<file path="src/rtl/mmio_uart_tx.sv">
// ============================================================================
// mmio_uart_tx : memory-mapped 8N1 UART transmitter with TX FIFO and baud reg
// Revision     : 1.0
// ============================================================================
`default_nettype none

module mmio_uart_tx #(
   parameter int          FIFO_DEPTH     = 8,
   parameter logic [15:0] BAUD_DIV_RESET = 16'd868
) (
   input  logic        clk_i,
   input  logic        rstn_i,
   input  logic        sel_i,
   input  logic        enable_i,
   input  logic [3:0]  wstrb_i,
   input  logic [3:0]  addr_i,
   input  logic [31:0] wvalue_i,
   output logic [31:0] rvalue_o,
   output logic        tx_o
);

   localparam int c_ptr_w = (FIFO_DEPTH > 1) ? $clog2(FIFO_DEPTH) : 1;
   localparam int c_cnt_w = c_ptr_w + 1;

   localparam logic [1:0] c_reg_data   = 2'd0;
   localparam logic [1:0] c_reg_status = 2'd1;
   localparam logic [1:0] c_reg_baud   = 2'd2;

   typedef enum logic [1:0] {
      ST_IDLE  = 2'd0,
      ST_START = 2'd1,
      ST_DATA  = 2'd2,
      ST_STOP  = 2'd3
   } state_t;

   state_t               r_state;
   logic [7:0]           r_mem [FIFO_DEPTH];
   logic [c_ptr_w-1:0]   r_wr_ptr;
   logic [c_ptr_w-1:0]   r_rd_ptr;
   logic [c_cnt_w-1:0]   r_count;
   logic                 r_ovf;
   logic [15:0]          r_baud;
   logic [15:0]          r_div_cnt;
   logic [15:0]          r_div_cur;
   logic [2:0]           r_bit_cnt;
   logic [7:0]           r_shift;

   logic        w_access;
   logic        w_write;
   logic        w_read;
   logic [1:0]  w_reg;
   logic        w_push;
   logic        w_push_ok;
   logic        w_pop;
   logic        w_full;
   logic        w_fifo_empty;
   logic        w_tx_empty;
   logic        w_ovf_clr;
   logic        w_bit_end;
   logic [15:0] w_baud_eff;
   logic [7:0]  w_head;
   logic [31:0] w_status;
   logic        w_unused;

   assign w_access     = sel_i & enable_i;
   assign w_write      = w_access & (|wstrb_i);
   assign w_read       = w_access & ~(|wstrb_i);
   assign w_reg        = addr_i[3:2];
   assign w_unused     = &{1'b0, addr_i[1:0], wvalue_i[31:16]};

   assign w_fifo_empty = (r_count == '0);
   assign w_full       = (r_count == c_cnt_w'(FIFO_DEPTH));
   assign w_tx_empty   = w_fifo_empty & (r_state == ST_IDLE);
   assign w_head       = r_mem[r_rd_ptr];

   assign w_push       = w_write & (w_reg == c_reg_data) & wstrb_i[0];
   assign w_ovf_clr    = w_write & (w_reg == c_reg_status) & wstrb_i[0] & wvalue_i[2];

   // r_div_cur holds the divisor latched at the start of the current bit,
   // so BAUD writes only take hold at the next bit boundary.
   assign w_baud_eff   = (r_baud == 16'd0) ? 16'd1 : r_baud;
   assign w_bit_end    = (r_div_cnt == (r_div_cur - 16'd1));

   assign w_pop        = ~w_fifo_empty &
                         ((r_state == ST_IDLE) | ((r_state == ST_STOP) & w_bit_end));
   // A pop in the same cycle frees a slot, so a push to a full FIFO still lands.
   assign w_push_ok    = w_push & (~w_full | w_pop);

   assign w_status     = {16'd0, 8'(r_count), 5'd0, r_ovf, w_tx_empty, w_full};

   always_ff @(posedge clk_i) begin
      if (w_push_ok) begin
         r_mem[r_wr_ptr] <= wvalue_i[7:0];
      end
   end

   always_ff @(posedge clk_i or negedge rstn_i) begin
      if (!rstn_i) begin
         r_wr_ptr <= '0;
         r_rd_ptr <= '0;
         r_count  <= '0;
         r_ovf    <= 1'b0;
      end else begin
         if (w_push_ok) begin
            r_wr_ptr <= r_wr_ptr + c_ptr_w'(1);
         end
         if (w_pop) begin
            r_rd_ptr <= r_rd_ptr + c_ptr_w'(1);
         end
         case ({w_push_ok, w_pop})
            2'b10:   r_count <= r_count + c_cnt_w'(1);
            2'b01:   r_count <= r_count - c_cnt_w'(1);
            default: r_count <= r_count;
         endcase
         if (w_push & w_full & ~w_pop) begin
            r_ovf <= 1'b1;
         end else if (w_ovf_clr) begin
            r_ovf <= 1'b0;
         end
      end
   end

   always_ff @(posedge clk_i or negedge rstn_i) begin
      if (!rstn_i) begin
         r_baud   <= BAUD_DIV_RESET;
         rvalue_o <= 32'd0;
      end else begin
         if (w_write && (w_reg == c_reg_baud)) begin
            if (wstrb_i[0]) r_baud[7:0]  <= wvalue_i[7:0];
            if (wstrb_i[1]) r_baud[15:8] <= wvalue_i[15:8];
         end
         if (w_read) begin
            case (w_reg)
               c_reg_status: rvalue_o <= w_status;
               c_reg_baud:   rvalue_o <= {16'd0, r_baud};
               default:      rvalue_o <= 32'd0;
            endcase
         end else begin
            rvalue_o <= 32'd0;
         end
      end
   end

   always_ff @(posedge clk_i or negedge rstn_i) begin
      if (!rstn_i) begin
         r_state   <= ST_IDLE;
         tx_o      <= 1'b1;
         r_shift   <= 8'd0;
         r_bit_cnt <= 3'd0;
         r_div_cnt <= 16'd0;
         r_div_cur <= 16'd1;
      end else begin
         case (r_state)
            ST_IDLE: begin
               if (w_pop) begin
                  r_shift   <= w_head;
                  tx_o      <= 1'b0;
                  r_div_cnt <= 16'd0;
                  r_div_cur <= w_baud_eff;
                  r_state   <= ST_START;
               end
            end
            ST_START: begin
               if (w_bit_end) begin
                  tx_o      <= r_shift[0];
                  r_bit_cnt <= 3'd0;
                  r_div_cnt <= 16'd0;
                  r_div_cur <= w_baud_eff;
                  r_state   <= ST_DATA;
               end else begin
                  r_div_cnt <= r_div_cnt + 16'd1;
               end
            end
            ST_DATA: begin
               if (w_bit_end) begin
                  r_div_cnt <= 16'd0;
                  r_div_cur <= w_baud_eff;
                  if (r_bit_cnt == 3'd7) begin
                     tx_o    <= 1'b1;
                     r_state <= ST_STOP;
                  end else begin
                     tx_o      <= r_shift[1];
                     r_shift   <= {1'b0, r_shift[7:1]};
                     r_bit_cnt <= r_bit_cnt + 3'd1;
                  end
               end else begin
                  r_div_cnt <= r_div_cnt + 16'd1;
               end
            end
            ST_STOP: begin
               if (w_bit_end) begin
                  r_div_cnt <= 16'd0;
                  r_div_cur <= w_baud_eff;
                  // Back-to-back frames: go straight to the next start bit.
                  if (w_pop) begin
                     r_shift <= w_head;
                     tx_o    <= 1'b0;
                     r_state <= ST_START;
                  end else begin
                     tx_o    <= 1'b1;
                     r_state <= ST_IDLE;
                  end
               end else begin
                  r_div_cnt <= r_div_cnt + 16'd1;
               end
            end
            default: begin
               tx_o    <= 1'b1;
               r_state <= ST_IDLE;
            end
         endcase
      end
   end

endmodule

`default_nettype wire

</file>
<file path="config.mk">
export PLATFORM = asap7
export DESIGN_NAME = mmio_uart_tx
export DESIGN_NICKNAME = d
export VERILOG_FILES = /design/src/rtl/mmio_uart_tx.sv
export SDC_FILE = /design/constraint.sdc
export NUM_CORES = 1
export LEC_CHECK = 0
export BUFFER_PORTS_ARGS = -buffer_cell BUFx4_ASAP7_75t_R
export CORE_MARGIN = 0.75
export CORE_UTILIZATION = 45
export CORNER = BC
export CTS_CLUSTER_SIZE = 24
export DETAILED_ROUTE_END_ITERATION = 8
export GPL_ROUTABILITY_DRIVEN = 0
export GPL_TIMING_DRIVEN = 0
export HOLD_SLACK_MARGIN = 10.0
export PLACE_DENSITY = 0.62
export SYNTH_ARGS = -nofsm -noshare
export SYNTH_HDL_FRONTEND = slang
export SYNTH_SLANG_ARGS = --single-unit
</file>
<file path="constraint.sdc">
# times in ps, capacitances in fF
create_clock -name clk_i -period 730 [get_ports clk_i]
set_input_delay 146 -clock clk_i [delete_from_list [all_inputs] [get_ports clk_i]]
set_output_delay 146 -clock clk_i [all_outputs]
set_load 2 [all_outputs]
</file>
==> run metrics, run 1 <==
Reg clk slew, reported paths=14 ps; Setup CP Type=flip-flop to flip-flop; fin crit share=0.512; Crit path required time=777 ps; H-tree depth=4; Post-Syn Instances=873; Distinct cells, synth=38; Synth Register Bits=153; peak supply drop=2.76 mV; fin util=0.534; clk sinks=153; DIE AREA=315 um^2; Worst setup SP type=flip-flop; commonest non-fill, non-tap cell in the layout=INVx1; HP Class=flip-flop to flip-flop; post-synth design cell area=119 um^2; DR vias/cell=6.93; postcts setup bufs=0; vias=8036; initial core utilization=0.460; final count of hold timing violations=0; post-route cell area=138 um^2; CTS tree=built; Top Family by Delay on Critical Path=simple AND/OR/NAND/NOR gates; site row count=59; net switching power=298 uW; 1st-pass router iterations=4; CP Buf/Inv Count=4; Longest Clk Path Bufs=2; Clock power frac=0.366; Skew-Pair Late Insertion Delay=65 ps; Slew Limit Headroom=-0.0648; failing checks=slew limit; CP most frequent cell=BUFx6f; first-pass GRT wire length=3910 um; fill cell count=1431; Die Span X=17.7 um; P&R area growth vs syn=15.9%; P_int=648 uW; # DRC=0; PwrDens=6860 nW/um^2; Slowest-stage cell, CP=DFFASRHQNx1; Port Buf Inserts=34; Crit path arrival time=421 ps; # setup viols final=0; DR top layer=M5; Switching Share=0.315; Yosys Warn Count=1; M4 routed WL=156 um; number of global-route vias before repair=7483; Core ar.=258 um^2; Cells after DPL=1128; worst-path maximum fanout=10; Diodes inserted=0; share of layout cells above drive strength 1=0.294; outcome=finished, violations left; sequential area share after synthesis=0.441; GR Overflow Total=0; Final Skew=6.18 ps; Num CTS Buffers=17; RSZ-0062 raised after global routing=false; Post-CTS Hold Buffers=0; Pleak=83.2 nW; routed len/inst=2.14 um; hpwl dp=1800 um; post-layout min period=374 ps; Placed Area=130 um^2; die height=17.7 um; M3 WL=1240 um; FMAX=2.67 GHz; Comb power frac=0.204; Syn Area/Cell=0.136 um^2; root buffer cell=BUFx4; Worst-Margin Slew=341 ps; leading cell types in the layout, fill and taps excluded=INVx1, DFFASRHQNx1, TIEHIx1, NAND2x1, AO21x1; CP Capture Type=flip-flop; Routed WL=2480 um; area of the multi-input gates=57.0 um^2; worst path cell trace=AND4x1 > BUFx6f > AND2x4 > XNOR2x2 > OR5x1 > OR4x1 > BUFx6f > BUFx6f > AO21x1 > INVx1 > FAx1 > AND3x1 > AO32x1 > XNOR2x2; slowest stage delay, CP=56 ps; Total Nets Final=1074; I/O Pins=77; DR iter-0 viols=143; M2 wire length=1030 um; Non-Filler Instances=1160; largest net degree at the start of global routing=90; Post-DRT Antenna Nets=0; Final Max Tran Viols=36; overall routing resource usage=0.0967; post_cts resized=0; Flop pwr share=0.430; Max-Cap Viols=0; Reg area=52.4 um^2; Fin Setup TNS=0 ps
## worst paths after layout
check                             startpoint      endpoint  slack [ps]  cells past startpoint
worst max-delay path            r_div_cur[0]    r_count[2]         356                     14
min in group asynchronous             rstn_i  r_bit_cnt[1]          92                      1
worst max register to register  r_div_cur[0]    r_count[2]         356                     14
worst min register to register         r_ovf         r_ovf          39                      1
worst min-delay path                   r_ovf         r_ovf          39                      1
max in group asynchronous             rstn_i     r_baud[6]         476                      1
## sequential cells by signal, summed over array words and instances, names as in the netlist
register	cells
r_baud	16
r_bit_cnt	3
r_count	4
r_div_cnt	16
r_div_cur	16
r_mem	64
r_ovf	1
r_rd_ptr	3
r_shift	8
r_state	2
r_wr_ptr	3
rvalue_o	16
tx_o	1
## metal layers
metal / vias up / track usage
M7: - / 0
M6: 0 / 0
M5: 0 / 0.0195
M4: 60 / 0.0221
M3: 343 / 0.197
M2: 4512 / 0.233
M1: 3121 / -
## kinds of logic (layout without fill, tap and decap cells)
| logic type | Yosys count | in the layout | share of synthesized area |
|---|---|---|---|
| AND/OR/NAND/NOR | 302 | 302 | 0.229 |
| AO/OA/AOI/OAI | 220 | 220 | 0.200 |
| buffers and inverters | 159 | 225 | 0.0785 |
| flip-flops | 153 | 153 | 0.441 |
| XOR/XNOR | 36 | 36 | 0.0487 |
| other | 2 | 105 | 0.000736 |
| adder cells (fa/ha/maj) | 1 | 1 | 0.00172 |
## worst register-to-register path: stages, from the launching register on
cell and delay, ps:
DFFASRHQNx1 56, AND4x1 29, BUFx6f 17, AND2x4 19, XNOR2x2 25, OR5x1 31, OR4x1 31, BUFx6f 18
BUFx6f 18, AO21x1 24, INVx1 13, FAx1 18, AND3x1 15, AO32x1 22, XNOR2x2 21
## through the flow
| step | setup WS [ps] | hold WS [ps] | power [mW] |
|---|---|---|---|
| after floorplan | 383 | 36.8 | 0.577 |
| after detailed placement | 356 | 38.8 | 0.606 |
| final | 356 | 38.8 | 0.945 |
| after global placement | 355 | 38.0 | 0.605 |
| after global routing | 345 | 40.7 | 0.971 |
| after CTS | 358 | 38.9 | 0.947 |
## Yosys cell counts (all sizes together)
library cell,count,area (um^2)
AO21,84,7.48
AND4,12,1.22
AO221,3,0.437
OR2,11,0.962
TIELO,1,0.0437
OR4,8,0.816
XNOR2,23,3.70
BUF,64,5.18
NAND2,87,7.61
AOI211,1,0.175
INV,95,4.16
OA21,32,3.27
AND2,44,4.02
TIEHI,1,0.0437
DFFHQN,64,18.7
DFFASRHQN,89,33.7
OA22,7,1.02
AND3,56,4.90
XOR2,13,2.08
FA,1,0.204
AO22,3,0.394
OR5,4,0.467
AOI22,9,1.31
NOR3,1,0.160
OAI21,13,1.52
OA211,36,4.20
AO211,2,0.467
AOI21,28,3.27
OR3,33,2.89
AO32,2,0.233
AND5,6,0.700
NOR2,40,3.50
## power by group through the flow
stage | logic [mW] | registers [mW] | clock network, mW
3_5_place_dp | 0.192 | 0.414 | 0
5_1_grt | 0.203 | 0.409 | 0.359
2_1_floorplan | 0.171 | 0.406 | 0
4_1_cts | 0.193 | 0.406 | 0.348
3_3_place_gp | 0.191 | 0.414 | 0
6_report | 0.193 | 0.406 | 0.346
## final cells by class
class	instances	area share
Buffer	64	0.0376
Multi-Input combinational cell	559	0.414
Tie cell	105	0.0333
Clock buffer	20	0.0314
Timing Repair Buffer	34	0.0252
Inverter	95	0.0302
Clock inverter	12	0.0231
Tap cell	118	0.0250
Sequential cell	153	0.380
(Power assumes the default switching activity.)
==> inputs of run 2 (changes only) <==
--- a/config.mk
+++ b/config.mk
@@ -14,7 +14,7 @@
 export GPL_ROUTABILITY_DRIVEN = 0
 export GPL_TIMING_DRIVEN = 0
 export HOLD_SLACK_MARGIN = 10.0
-export PLACE_DENSITY = 0.62
+export PLACE_DENSITY = 0.64
 export SYNTH_ARGS = -nofsm -noshare
 export SYNTH_HDL_FRONTEND = slang
 export SYNTH_SLANG_ARGS = --single-unit
==> constraint.sdc (replaced) <==
# times in ps, capacitances in fF
create_clock -name clk_i -period 340 [get_ports clk_i]
set_input_delay 68 -clock clk_i [delete_from_list [all_inputs] [get_ports clk_i]]
set_output_delay 68 -clock clk_i [all_outputs]
set_load 2 [all_outputs]
==> run metrics, run 2 (synthesis results as in run 1) <==
outcome=complete, no violations (was finished, violations left); I/O Pins=77 (unchanged); Max-Cap Viols=0 (unchanged); vias=8092 (was 8036); DIE AREA=315 um^2 (unchanged); clk sinks=153 (unchanged); GR Overflow Total=0 (unchanged); Setup CP Type=flip-flop to flip-flop (unchanged); Post-CTS Hold Buffers=0 (unchanged); Routed WL=2410 um (was 2480 um); Reg clk slew, reported paths=16 ps (was 14 ps); RSZ-0062 raised after global routing=true (was false); hpwl dp=1720 um (was 1800 um); Worst setup SP type=flip-flop (unchanged); # setup viols final=0 (unchanged); commonest non-fill, non-tap cell in the layout=INVx1 (unchanged); Worst-Margin Slew=209 ps (was 341 ps); HP Class=input pin to async pin (was flip-flop to flip-flop); PwrDens=14700 nW/um^2 (was 6860 nW/um^2); Diodes inserted=0 (unchanged); die height=17.7 um (unchanged); routed len/inst=2.04 um (was 2.14 um); first-pass GRT wire length=3780 um (was 3910 um); Cells after DPL=1128 (unchanged); overall routing resource usage=0.0929 (was 0.0967); peak supply drop=5.46 mV (was 2.76 mV); Post-DRT Antenna Nets=0 (unchanged); Die Span X=17.7 um (unchanged); Longest Clk Path Bufs=2 (unchanged); Top reg by flops=r_mem (unchanged); worst path cell trace=AND4x1 > BUFx6f > AND2x4 > XNOR2x2 > OR5x1 > OR4x1 > BUFx6f > BUFx12f > AO21x2 > INVx2 > FAx1 > AND3x1 > AO32x1 > XNOR2x2 (was AND4x1 > BUFx6f > AND2x4 > XNOR2x2 > OR5x1 > OR4x1 > BUFx6f > BUFx6f > AO21x1 > INVx1 > FAx1 > AND3x1 > AO32x1 > XNOR2x2); Final Max Tran Viols=0 (was 36); Fin Setup TNS=0 ps (unchanged); Final Skew=5.78 ps (was 6.18 ps); R2R cell count=14 (unchanged); Design Power=2.04 mW (was 945 uW); H-tree depth=4 (unchanged); root buffer cell=BUFx4 (unchanged); Pleak=86.4 nW (was 83.2 nW); Num CTS Buffers=17 (unchanged); Skew-Pair Late Insertion Delay=64 ps (was 65 ps); FMAX=2.96 GHz (was 2.67 GHz); Crit path required time=387 ps (was 777 ps); Slowest-stage cell, CP=DFFASRHQNx1 (unchanged); Total Nets Final=1095 (was 1074); 1st-pass router iterations=4 (unchanged); CP startpoint=r_div_cur[0] (unchanged); worst-path maximum fanout=6 (was 10); Crit path arrival time=385 ps (was 421 ps); P&R area growth vs syn=17.1% (was 15.9%); number of global-route vias before repair=7496 (was 7483); site row count=59 (unchanged); share of layout cells above drive strength 1=0.310 (was 0.294); Port Buf Inserts=34 (unchanged); DR vias/cell=6.85 (was 6.93); FF-to-FF setup slack=3 ps (was 356 ps); DR iter-0 viols=193 (was 143); post-layout min period=337 ps (was 374 ps); initial core utilization=0.460 (unchanged); final count of hold timing violations=0 (unchanged); leading cell types in the layout, fill and taps excluded=INVx1, DFFASRHQNx1, TIEHIx1, NAND2x1, AO21x1 (unchanged); largest net degree at the start of global routing=90 (unchanged); Worst Setup EP=r_count[2] (unchanged); fin crit share=0.992 (was 0.512); Slew Limit Headroom=0.346 (was -0.0648); Core ar.=258 um^2 (unchanged); # DRC=0 (unchanged); CTS tree=built (unchanged); RR Endpoint=r_count[2] (unchanged); fin util=0.539 (was 0.534); CP Capture Type=flip-flop (unchanged); worst flop-to-flop path startpoint=r_div_cur[0] (unchanged); Non-Filler Instances=1181 (was 1160); slowest stage delay, CP=44 ps (was 56 ps); max FFs per register=64 (unchanged)
## run 2: cell types whose count changed in the layout (fill, tap and decap cells not counted), moves of 2 or more
cell	delta
BUFx3	+18
CKINVDCx6p67	-3
BUFx2	+2
INVx3	+2
## run 2: worst min-delay path by stage
stage | slack [ps] | startpoint | depth (start not counted) | end
floorplan | 37 | r_ovf | 1 | r_ovf
global placement | 38 | r_ovf | 1 | r_ovf
detailed placement | 38 | r_ovf | 1 | r_ovf
CTS | 21 | wvalue_i[14] | 2 | r_baud[14]
global route | 19 | wvalue_i[13] | 2 | r_baud[13]
finish | 19 | rstn_i | 1 | r_baud[4]
## run 2: worst max-delay path: cells and delay by family (launching register included)
family / cells / cell delay [ps]
simple gates: 5 / 118
buf+inv: 4 / 54
xor+xnor: 2 / 46
flops: 1 / 44
compound gates: 2 / 40
fa+ha+maj: 1 / 15
## run 2: report_power, final
| group | switching (mW) | internal [mW] |
|---|---|---|
| combinational | 0.209 | 0.214 |
| clock | 0.316 | 0.433 |
| sequential | 0.0946 | 0.776 |
| total | 0.619 | 1.42 |
## run 2: final cells by class
type                    instances  area [um^2]
fillers                      1353          119
multi-input cells             559         57.1
tie cells                     105         4.59
clock buffers                  22         4.87
clock inverters                10         1.90
repair buffers                 55         5.35
plain buffers                  64         5.29
flip-flops and latches        153         52.4
well taps                     118         3.44
inverters                      95         4.17
## run 2: per-stage QoR
step | worst slack (ps) | hold WS [ps] | instance area (um^2)
6_report | 2.72 | 18.7 | 139
5_1_grt | -5.59 | 19.1 | 139
4_1_cts | 0.599 | 20.5 | 138
3_5_place_dp | -11.6 | 38.3 | 130
3_3_place_gp | -10.6 | 37.9 | 130
2_1_floorplan | 4.32 | 36.8 | 123
## run 2: metal layers
metal / wire (um) / up-vias / track usage
M1: - / 3162 / -
M6: 0 / 0 / 0
M4: 131 / 66 / 0.0214
M5: 43 / 0 / 0.0181
M7: 0 / - / 0
M2: 954 / 4535 / 0.212
M3: 1280 / 329 / 0.199
## run 2: timing repair
action	4_1_cts	5_1_grt
cloned	0	1
gates resized for setup	0	1
endpoints found under the setup margin	1	1
setup buffers	9	11
pin swaps	1	4
